### config.mk
export PLATFORM = ihp-sg13g2
export DESIGN_NAME = id_ex_hazard_stage
export DESIGN_NICKNAME = d
export VERILOG_FILES = /design/src/rtl/id_ex_hazard_stage.sv
export SDC_FILE = /design/constraint.sdc
export NUM_CORES = 1
export LEC_CHECK = 0
export ABC_AREA = 1
export CAP_MARGIN = 10
export CORE_MARGIN = 20
export CORE_UTILIZATION = 65
export CTS_CLUSTER_SIZE = 5
export DETAILED_ROUTE_END_ITERATION = 8
export DONT_BUFFER_PORTS = 1
export PLACE_DENSITY_LB_ADDON = 0.1
export SLEW_MARGIN = 15
export SYNTH_ARGS = -nofsm -noshare
export SYNTH_HDL_FRONTEND = slang
export SYNTH_SLANG_ARGS = --single-unit
### constraint.sdc
create_clock -name clk -period 2.6 [get_ports clk]
set_input_delay 0.26 -clock clk [delete_from_list [all_inputs] [get_ports clk]]
set_output_delay 0.26 -clock clk [all_outputs]
set_load 0.05 [all_outputs]
### src/rtl/id_ex_hazard_stage.sv
// ID/EX pipeline register for the lc3b pipeline with load-use hazard detection.
// A load in EX followed by a dependent instruction in ID costs one bubble while
// PC and IF/ID are held; memory freeze and branch flush take priority.
module id_ex_hazard_stage #(
   parameter int unsigned CNT_W = 16
) (
   input  logic             clk,
   input  logic             rst_n,
   input  logic             id_valid,
   input  logic [2:0]       id_sr1,
   input  logic [2:0]       id_sr2,
   input  logic [2:0]       id_dr,
   input  logic             id_uses_sr1,
   input  logic             id_uses_sr2,
   input  logic             id_regwrite,
   input  logic             id_in_ld,
   input  logic             id_in_st,
   input  logic             id_in_lea,
   input  logic             id_set_r7,
   input  logic             mem_stall,
   input  logic             flush,
   output logic             id_ex_valid,
   output logic [2:0]       id_ex_sr1,
   output logic [2:0]       id_ex_sr2,
   output logic [2:0]       id_ex_dr,
   output logic             id_ex_regwrite,
   output logic             id_ex_in_ld,
   output logic             id_ex_in_st,
   output logic             id_ex_in_lea,
   output logic             id_ex_set_r7,
   output logic             hold,
   output logic [CNT_W-1:0] ld_use_stalls
);

   localparam int unsigned REG_W = 3;

   logic dep_sr1;
   logic dep_sr2;
   logic dep_st;
   logic hazard;
   logic load_bubble;
   logic cnt_inc;
   logic cnt_sat;

   // Load-use detection against the load currently in EX, and the resulting hold.
   always_comb begin
      dep_sr1     = id_uses_sr1 && (id_sr1 == id_ex_dr);
      dep_sr2     = id_uses_sr2 && (id_sr2 == id_ex_dr);
      dep_st      = id_in_st    && (id_dr  == id_ex_dr);
      hazard      = id_valid && id_ex_valid && id_ex_in_ld && id_ex_regwrite &&
                    (dep_sr1 || dep_sr2 || dep_st);
      hold        = mem_stall || (hazard && !flush);
      // Flush, hazard and an empty ID slot all present a bubble to EX.
      load_bubble = flush || hazard || !id_valid;
      cnt_sat     = (ld_use_stalls == {CNT_W{1'b1}});
      cnt_inc     = hazard && !flush && !cnt_sat;
   end

   // ID/EX register and stall counter; a memory freeze holds everything.
   always_ff @(posedge clk) begin
      if (!rst_n) begin
         id_ex_valid    <= 1'b0;
         id_ex_sr1      <= REG_W'(0);
         id_ex_sr2      <= REG_W'(0);
         id_ex_dr       <= REG_W'(0);
         id_ex_regwrite <= 1'b0;
         id_ex_in_ld    <= 1'b0;
         id_ex_in_st    <= 1'b0;
         id_ex_in_lea   <= 1'b0;
         id_ex_set_r7   <= 1'b0;
         ld_use_stalls  <= CNT_W'(0);
      end else if (!mem_stall) begin
         if (load_bubble) begin
            id_ex_valid    <= 1'b0;
            id_ex_sr1      <= REG_W'(0);
            id_ex_sr2      <= REG_W'(0);
            id_ex_dr       <= REG_W'(0);
            id_ex_regwrite <= 1'b0;
            id_ex_in_ld    <= 1'b0;
            id_ex_in_st    <= 1'b0;
            id_ex_in_lea   <= 1'b0;
            id_ex_set_r7   <= 1'b0;
         end else begin
            id_ex_valid    <= 1'b1;
            id_ex_sr1      <= id_sr1;
            id_ex_sr2      <= id_sr2;
            id_ex_dr       <= id_dr;
            id_ex_regwrite <= id_regwrite;
            id_ex_in_ld    <= id_in_ld;
            id_ex_in_st    <= id_in_st;
            id_ex_in_lea   <= id_in_lea;
            id_ex_set_r7   <= id_set_r7;
         end
         if (cnt_inc) begin
            ld_use_stalls <= ld_use_stalls + CNT_W'(1);
         end
      end
   end

endmodule

==> results of run 1 <==
-- final cells by class --
class / count / area [um^2]
Clock buffer: 9 / 81.65
Sequential cell: 31 / 1519
Inverter: 14 / 90.72
Fill cell: 173 / 1038
Multi-Input combinational cell: 141 / 1364
Clock inverter: 1 / 5.443
Tie cell: 31 / 225.0
Timing Repair Buffer: 12 / 87.09
-- cells by family after synthesis --
family / after synthesis / synth area share [%]
flip-flops: 31 / 48.84
AO/OA/AOI/OAI: 24 / 7.802
XOR/XNOR: 19 / 8.870
AND/OR/NAND/NOR: 98 / 27.19
other: 1 / 0.2334
buffers and inverters: 23 / 7.061
-- final timing paths --
check,startpoint,to,slack [ns]
setup / recovery,ld_use_stalls[4]$_SDFFE_PN0P_,ld_use_stalls[4]$_SDFFE_PN0P_,0.35
hold / removal,rst_n,ld_use_stalls[1]$_SDFFE_PN0P_,0.12
setup reg to reg,ld_use_stalls[4]$_SDFFE_PN0P_,ld_use_stalls[4]$_SDFFE_PN0P_,0.35
hold reg to reg,ld_use_stalls[8]$_SDFFE_PN0P_,ld_use_stalls[8]$_SDFFE_PN0P_,0.47
-- power by group through the flow --
| stage | sequential [uW] | combinational, uW | clock (uW) |
|---|---|---|---|
| 2_1_floorplan | 669 | 25.7 | 0 |
| 3_3_place_gp | 671 | 23.8 | 0 |
| 3_5_place_dp | 671 | 24.6 | 0 |
| 4_1_cts | 661 | 24.7 | 176 |
| 5_1_grt | 660 | 29.1 | 194 |
| 6_report | 661 | 25.7 | 169 |
-- registers in the layout, indices dropped and copies added (netlist names) --
signal          cells
ld_use_stalls      16
id_ex_dr            3
id_ex_sr1           3
id_ex_sr2           3
id_ex_in_ld         1
id_ex_in_lea        1
id_ex_in_st         1
id_ex_regwrite      1
id_ex_set_r7        1
id_ex_valid         1
-- Yosys cell counts, types with 2 or more instances --
cell	number	area share [%]
nand4_1	5	1.8
buf_8	3	2.3
a21oi_1	8	2.3
nor3_2	3	1.6
buf_1	4	0.93
buf_4	2	0.93
nand3_1	20	5.8
inv_1	12	2.1
nand2_1	25	5.8
dfrbpq_1	31	49
nand2_2	2	0.70
o21ai_1	2	0.58
a22oi_1	14	4.9
xnor2_1	18	8.4
nand2b_1	5	1.5
nor2_2	10	3.5
nor2_1	28	6.5
-- critical path, delay by kind of cell, from the launching register on --
kind,cells,cell delay [ns]
buffers and inverters,2,0.19
AND/OR/NAND/NOR,8,1.56
flip-flops,1,0.38
-- stage by stage --
stage / cells / hold slack [ns] / util (%) / total power (uW) / cell area, um^2
2_1_floorplan: 226 / 0.3471 / - / 695.2 / 3328
3_3_place_gp: 229 / 0.3579 / 74.50 / 694.4 / 3286
3_5_place_dp: 229 / 0.3598 / 74.50 / 695.5 / 3286
4_1_cts: 239 / 0.1069 / 76.47 / 862.0 / 3373
5_1_grt: 239 / 0.08929 / 76.47 / 883.5 / 3373
6_report: 239 / 0.1161 / 76.47 / 855.9 / 3373
-- routing by layer --
metal	routed length, um	share of wire, %
Metal5	0	0
Metal4	191	3.5
Metal3	2447	44
Metal2	2861	52
==> key figures, run 1 <==
Global route
  • Gr ovfl total: 0
  • Largest net degree at the start of global routing: 19
  • GR Util Metal3: 10.44%
  • Initial antenna violation count: 0
  • Metal4 global-route usage: 0.3600%
  • Total Routing Usage GR: 6.726%
  • Gr busiest metal: Metal2
  • Global-route wire length before repair: just under 9000 um
  • Global Route Metal2 Usage: 16.96%
  • Vias in the first global route: between 1000 and 1500

Clock network
  • CTS max path bufs: 2
  • Postcts setup bufs: 0
  • CTS Buf Count: 9
  • Clock Sinks: 31
  • Worst-skew pair later-pin latency: 0.23 ns
  • Clk slew on worst S/H paths: 0.05 ns
  • CTS Hold Bufs: 0
  • CTS tree: built
  • Root Driver: buf_2
  • Post-cts sizing count: 0
  • CTS H-tree depth: 3

Die
  • Die area: approximately 12000 um^2
  • Num rows: 17
  • Core region area: 4411 um^2
  • Tapcells: 0
  • Initial Utilization: 70.51%
  • Boundary Pins: between 50 and 60
  • Die height: between 100 and 150 um
  • Die Width: 109.2 um

Yosys
  • Seq cells post-synth: 31
  • Most used DFF post-synth: dfrbpq_1
  • Sequential share of the synthesized area: 48.84%
  • Cells after Synth: 196
  • Netlist cell types: 21
  • Netlist Area Pre-Place: 3110 um^2
  • Mapped Avg Cell Area: 15.87 um^2
  • Ys Warns: 1

Critical path
  • Worst Setup End Kind: flip-flop
  • Slowest Stage Delay on Critical Path: 0.38 ns
  • CP max FO: 7
  • Critical path class: reg2reg
  • Worst path slowest cell: dfrbpq_1
  • Reg2Reg Depth: 10
  • Startpoint Class: flip-flop
  • CP arrival: 2.37 ns
  • Worst-path cell chain: nand4_1 > nor3_2 > nand4_1 > nor3_2 > nand3_1 > nand2_2 > inv_8 > buf_1 > nor2_2 > nor2_1
  • Crit path required time: 2.72 ns

Outcome
  • Status: finished clean

Final layout
  • Number of nets in the layout: 261
  • # diodes: 0
  • Most frequent cells in the layout: dfrbpq_1 (31), tiehi (31), nor2_1 (28)
  • Share of cells above drive strength 1: about 11%
  • Synthesis-to-finish area growth: 8.460%

Placement
  • Post-DP HPWL: ~4500 um
  • GPL Wtd Cong: 0.5807
  • Port Buffers: 0
  • Setup Slack @ Placement: between 0.4 and 0.5 ns

Worst hold path
  • Worst Hold Class: in2reg
  • Hold Path Depth: 2

Drt
  • Via count: 1375
  • First-iteration detailed-routing DRC count: 81
  • Drt first pass iters: 4
  • Drt wl/cell: 23.01 um
  • Vias per cell: 5.753
  • Final ANT Viol Nets: 0
  • WL final: 5500 um
  • DR DRC count: 0

Pwr
  • Switching power total: 129.3 uW
  • Leakage: between 0.08 and 0.09 uW
  • Seq pwr share: 77.3%
  • Logic pwr share: about 3%
  • PD cells: 253.7 nW/um^2
  • Sw Share: 15.11%
  • P_int: 726.4 uW
  • Clk pwr share: 19.7%
  • Peak VDD IR: 1373 uV

Timing
  • Relative slew slack: 86.19%
  • Final worst slack: roughly 0.35 ns
  • Slew @ Worst Pin: roughly 0.35 ns
  • Final Max Slew Viols: 0
  • Period minus WS final: 2.250 ns
  • Fmax achieved: 444.5 MHz
  • Max Clock Skew: 0.008511 ns
  • Final Hold Fails: 0
  • Period utilization: 86.52%
  • Final setup viols: 0
  • RSZ-0062 raised after global routing: false
  • Pins over their fanout limit: 0
  • Setup TNS: 0 ns

Flow run
  • Max Cap Viol: 0
Power figures use the tool's default switching activity.
==> run 2, diff against run 1 <==
--- a/config.mk
+++ b/config.mk
@@ -12,6 +12,7 @@
 export CTS_CLUSTER_SIZE = 5
 export DETAILED_ROUTE_END_ITERATION = 8
 export DONT_BUFFER_PORTS = 1
+export MAX_ROUTING_LAYER = Metal4
 export PLACE_DENSITY_LB_ADDON = 0.1
 export SLEW_MARGIN = 15
 export SYNTH_ARGS = -nofsm -noshare
==> run 2 against run 1 <==
Net effect: cell area unchanged; critical path depth stayed put; hold slack worse by 0.00051 ns; global-route usage grew 2.7 points; clock skew is essentially flat; highest routed layer unchanged; clock power is essentially flat; first-iteration DRC count is 1.2% higher; largest cell class unchanged; worst setup slack better by 0.014 ns; sequential share of layout area unchanged; cell count unchanged.
==> key figures, run 2 (same netlist as run 1, synthesis figures left out) <==
Critical path
  • Critical Path Stages: 10
  • RR Endpoint: ld_use_stalls[4]$_SDFFE_PN0P_
  • Crit path required time: 2.72 ns
  • Worst path bufs/invs: 2
  • R2r startpoint: ld_use_stalls[4]$_SDFFE_PN0P_
  • Critical path origin: ld_use_stalls[4]$_SDFFE_PN0P_
  • CP max FO: 7
  • Setup crit end: ld_use_stalls[4]$_SDFFE_PN0P_
  • Reg2Reg Depth: 10
  • Worst Setup End Kind: flip-flop
  • Worst-path cell chain: nand4_1 > nor3_2 > nand4_1 > nor3_2 > nand3_1 > nand2_2 > inv_8 > buf_1 > nor2_2 > nor2_1
  • Top delay family on crit path: simple AND/OR/NAND/NOR gates
  • R2r setup slk: 0.36 ns
  • Worst path slowest cell: dfrbpq_1
  • Slowest Stage Delay on Critical Path: 0.38 ns
  • CP arrival: 2.35 ns
  • Startpoint Class: flip-flop
  • Critical path class: reg2reg

Timing
  • Final setup viols: 0
  • Period utilization: a little under nine tenths
  • Slew @ Worst Pin: 0.3376 ns
  • WHS: 0.1155 ns
  • RSZ-0062 raised after global routing: false
  • Relative slew slack: 86.54%
  • Period minus WS final: 2.236 ns
  • Final Max Slew Viols: 0
  • Max Clock Skew: 0.008597 ns
  • Fmax achieved: 447.3 MHz
  • Setup TNS: 0 ns
  • Pins over their fanout limit: 0
  • Final Hold Fails: 0

Drt
  • First-iteration detailed-routing DRC count: 82
  • WL final: 5515 um
  • Final ANT Viol Nets: 0
  • Drt wl/cell: roughly 23 um
  • DR DRC count: 0
  • Via count: 1362
  • Vias per cell: 5.699
  • Drt first pass iters: 4

Die
  • Die height: 109.2 um
  • Num rows: 17
  • Die Width: 109.2 um
  • Die area: 11920 um^2
  • Initial Utilization: 70.51%
  • Boundary Pins: between 50 and 60
  • Core region area: 4411 um^2
  • Tapcells: 0

Clock network
  • CTS Buf Count: 9
  • Root Driver: buf_2
  • Clk slew on worst S/H paths: 0.05 ns
  • CTS Hold Bufs: 0
  • Worst-skew pair later-pin latency: 0.23 ns
  • CTS H-tree depth: 3
  • Clock Sinks: 31
  • CTS max path bufs: 2
  • CTS tree: built
  • Post-cts sizing count: 0
  • Postcts setup bufs: 0

Final layout
  • # diodes: 0
  • Synthesis-to-finish area growth: 8.460%
  • Finished Layout Cells: 239
  • Most frequent cells in the layout: dfrbpq_1 (31), tiehi (31), nor2_1 (28)
  • Max reg flops: 16
  • Share of cells above drive strength 1: 10.88%
  • Fill cells: 173
  • Number of nets in the layout: between 200 and 300
  • Biggest register: ld_use_stalls

Placement
  • Port Buffers: 0
  • Post-DP HPWL: around 4500 um
  • GPL Wtd Cong: 0.7052
  • Inst Count DP: 229

Pwr
  • PD cells: 253.7 nW/um^2
  • Peak VDD IR: 1373 uV
  • Leakage: 0.08219 uW

Global route
  • Total Routing Usage GR: about a tenth
  • Largest net degree at the start of global routing: 19
  • Global-route wire length before repair: 8719 um
  • Vias in the first global route: 1361
  • Gr ovfl total: 0
  • Initial antenna violation count: 0

Worst hold path
  • Worst Hold Class: in2reg

Outcome
  • Status: finished clean

Flow run
  • Max Cap Viol: 0
run 2: cell counts in the layout (fill, tap and decap cells not counted):
Identical to the previous run, type by type.
run 2: worst min-delay path by stage:
stage / start / end / slack (ns) / cells after the start
floorplan: rst_n / ld_use_stalls[14]$_SDFFE_PN0P_ / 0.35 / 2
global placement: rst_n / ld_use_stalls[1]$_SDFFE_PN0P_ / 0.36 / 2
detailed placement: rst_n / ld_use_stalls[1]$_SDFFE_PN0P_ / 0.36 / 2
CTS: rst_n / ld_use_stalls[1]$_SDFFE_PN0P_ / 0.11 / 2
global route: rst_n / ld_use_stalls[1]$_SDFFE_PN0P_ / 0.09 / 2
finish: rst_n / ld_use_stalls[1]$_SDFFE_PN0P_ / 0.12 / 2
run 2: metal layers:
layer / vias up / global-route usage, % / routed length (um)
Metal2: 605 / 17.16 / 2911
Metal5: - / - / 0
Metal4: 0 / 0.3600 / 149
Metal1: 727 / - / -
Metal3: 30 / 10.35 / 2455
run 2: metrics by stage:
step                util, %  total power (uW)  area, um^2  setup WS, ns
floorplan                 -             695.2        3328        0.7846
global placement      74.50             694.4        3286        0.5446
detailed placement    74.50             695.5        3286        0.4057
CTS                   76.47             862.0        3373        0.3757
global route          76.47             884.1        3373        0.1389
finish                76.47             855.7        3373        0.3644
run 2: final cells by class:
cell class                 instances  area [um^2]  area share, %
clock buffer                       9        81.65          2.421
clock inverter                     1        5.443         0.1614
inverter                          14        90.72          2.690
multi-input combinational        141         1364          40.45
sequential                        31         1519          45.02
tie                               31        225.0          6.670
timing repair buffer              12        87.09          2.582
run 2: where the power goes:
group	internal, uW	switching (uW)
Combinational	8.65	16.9
Sequential	649	12.3
Clock	68.7	100
Total	726	129
run 2: worst reg2reg max path: stages (launching register included):
cell and delay (ns):
dfrbpq_1 0.38, nand4_1 0.30, nor3_2 0.21, nand4_1 0.26
nor3_2 0.19, nand3_1 0.28, nand2_2 0.20, inv_8 0.05
buf_1 0.14, nor2_2 0.07, nor2_1 0.05
==> run 3, diff against run 2 <==
--- a/config.mk
+++ b/config.mk
@@ -14,6 +14,7 @@
 export DONT_BUFFER_PORTS = 1
 export MAX_ROUTING_LAYER = Metal4
 export PLACE_DENSITY_LB_ADDON = 0.1
+export REMOVE_ABC_BUFFERS = 1
 export SLEW_MARGIN = 15
 export SYNTH_ARGS = -nofsm -noshare
 export SYNTH_HDL_FRONTEND = slang
==> run 3 against run 2 <==
Net effect: die area is the same; non-clock buffer count grew 2; sequential power is essentially flat; largest cell class unchanged; largest power group unchanged.
==> key figures, run 3 (same netlist as run 1, synthesis figures left out) <==
Pwr
  • Leakage: ~0.08 uW
  • PD cells: 252.9 nW/um^2
  • Switching power total: ~130 uW
  • Peak VDD IR: around 1400 uV
  • P_int: between 700 and 800 uW
  • Logic pwr share: 2.9%
  • Sw Share: 15.22%
  • Seq pwr share: 77.2%
  • Clk pwr share: 19.9%

Die
  • Core region area: ~4400 um^2
  • Initial Utilization: 70.51%
  • Num rows: 17
  • Boundary Pins: 53
  • Die Width: 109.2 um
  • Tapcells: 0
  • Die area: ~12000 um^2
  • Die height: between 100 and 150 um

Placement
  • Port Buffers: 0
  • Post-DP HPWL: about 4600 um
  • Setup Slack @ Placement: between 0.5 and 0.6 ns
  • GPL Wtd Cong: 0.6733

Critical path
  • CP arrival: roughly 2.2 ns
  • RR Endpoint: ld_use_stalls[8]$_SDFFE_PN0P_
  • Critical path class: reg2reg
  • R2r setup slk: around 0.53 ns
  • Setup crit end: ld_use_stalls[8]$_SDFFE_PN0P_
  • CP max FO: 7
  • Worst Setup End Kind: flip-flop
  • R2r startpoint: ld_use_stalls[6]$_SDFFE_PN0P_
  • Crit path required time: 2.71 ns
  • Startpoint Class: flip-flop
  • Critical path origin: ld_use_stalls[6]$_SDFFE_PN0P_
  • Reg2Reg Depth: 11

Outcome
  • Status: finished clean

Timing
  • Final worst slack: 0.5275 ns
  • Final Hold Fails: 0
  • Period minus WS final: 2.073 ns
  • Period utilization: 79.71%
  • Max Clock Skew: about 0.0034 ns
  • Setup TNS: 0 ns
  • WHS: 0.1164 ns
  • Final Max Slew Viols: 0
  • Final setup viols: 0
  • Pins over their fanout limit: 0
  • RSZ-0062 raised after global routing: false
  • Fmax achieved: approximately 480 MHz
  • Slew @ Worst Pin: approximately 0.34 ns
  • Relative slew slack: 86.62%

Final layout
  • Number of nets in the layout: about 260
  • Max reg flops: 16
  • Biggest register: ld_use_stalls
  • Share of cells above drive strength 1: 10.79%
  • Most frequent cells in the layout: dfrbpq_1 (31), tiehi (31), nor2_1 (28)
  • # diodes: 0
  • Synthesis-to-finish area growth: 8.926%
  • Fill cells: 190

Flow run
  • Max Cap Viol: 0

Clock network
  • Clk slew on worst S/H paths: 0.05 ns
  • Worst-skew pair later-pin latency: approximately 0.23 ns
  • CTS Hold Bufs: 0
  • Clock Sinks: 31
  • CTS Buf Count: 9
  • Post-cts sizing count: 0
  • CTS max path bufs: 2
  • Postcts setup bufs: 0
  • Root Driver: buf_2
  • CTS tree: built
  • CTS H-tree depth: 3

Drt
  • WL final: 5651 um
  • Drt wl/cell: 23.45 um
  • Drt first pass iters: 4
  • First-iteration detailed-routing DRC count: 96
  • DR DRC count: 0
  • Via count: 1400
  • Final ANT Viol Nets: 0
  • Vias per cell: ~5.8

Worst hold path
  • Worst Hold Class: in2reg

Global route
  • Total Routing Usage GR: 9.567%
  • Global-route wire length before repair: 8834 um
  • Gr ovfl total: 0
  • Initial antenna violation count: 0
  • Vias in the first global route: about 1400
  • Largest net degree at the start of global routing: 19
[run 3: per-layer routing]
layer / up-vias / global-route usage [%] / wire, um
Metal1: 730 / - / -
Metal2: 632 / 17.88 / 2969
Metal3: 38 / 10.50 / 2445
Metal4: 0 / 0 / 236
Metal5: - / - / 0
[run 3: how the worst min path moves through the flow]
| stage | startpoint | endpoint | slack, ns | depth (start not counted) |
|---|---|---|---|---|
| floorplan | rst_n | ld_use_stalls[0]$_SDFFE_PN0P_ | 0.35 | 2 |
| global placement | rst_n | ld_use_stalls[5]$_SDFFE_PN0P_ | 0.36 | 2 |
| detailed placement | rst_n | ld_use_stalls[4]$_SDFFE_PN0P_ | 0.36 | 2 |
| CTS | rst_n | ld_use_stalls[4]$_SDFFE_PN0P_ | 0.10 | 2 |
| global route | rst_n | ld_use_stalls[4]$_SDFFE_PN0P_ | 0.08 | 2 |
| finish | rst_n | ld_use_stalls[1]$_SDFFE_PN0P_ | 0.12 | 2 |
[run 3: worst max-delay path, stage by stage, from the launching register on]
cell	delay, ns
dfrbpq_1	0.36
nand4_1	0.29
nor3_2	0.20
nand4_1	0.24
nor3_2	0.17
nand3_1	0.10
buf_1	0.15
nand2_2	0.13
inv_8	0.04
buf_1	0.15
nor2_2	0.07
nor2_1	0.04
[run 3: power groups by stage]
stage                     clock network [uW]  registers, uW  logic (uW)
after floorplan                            0            669        20.0
after global placement                     0            671        23.2
after detailed placement                   0            671        23.7
after CTS                                179            661        23.8
after global routing                     197            660        27.8
final                                    171            661        24.8
[run 3: area by class of cell]
class | instances | area, um^2 | area share (%)
repair buffers | 14 | 101.6 | 2.999
clock inverters | 1 | 5.443 | 0.1607
clock buffers | 9 | 81.65 | 2.410
tie cells | 31 | 225.0 | 6.642
inverters | 14 | 90.72 | 2.678
flip-flops and latches | 31 | 1519 | 44.83
multi-input cells | 141 | 1364 | 40.28
[run 3: per-stage QoR]
step	util [%]	total power [uW]	instance area (um^2)	std cells
6_report	76.80	856.6	3387	241
5_1_grt	76.80	885.1	3387	241
4_1_cts	76.80	863.8	3387	241
3_5_place_dp	74.83	694.7	3300	231
3_3_place_gp	74.83	694.0	3300	231
2_1_floorplan	-	689.5	3199	217
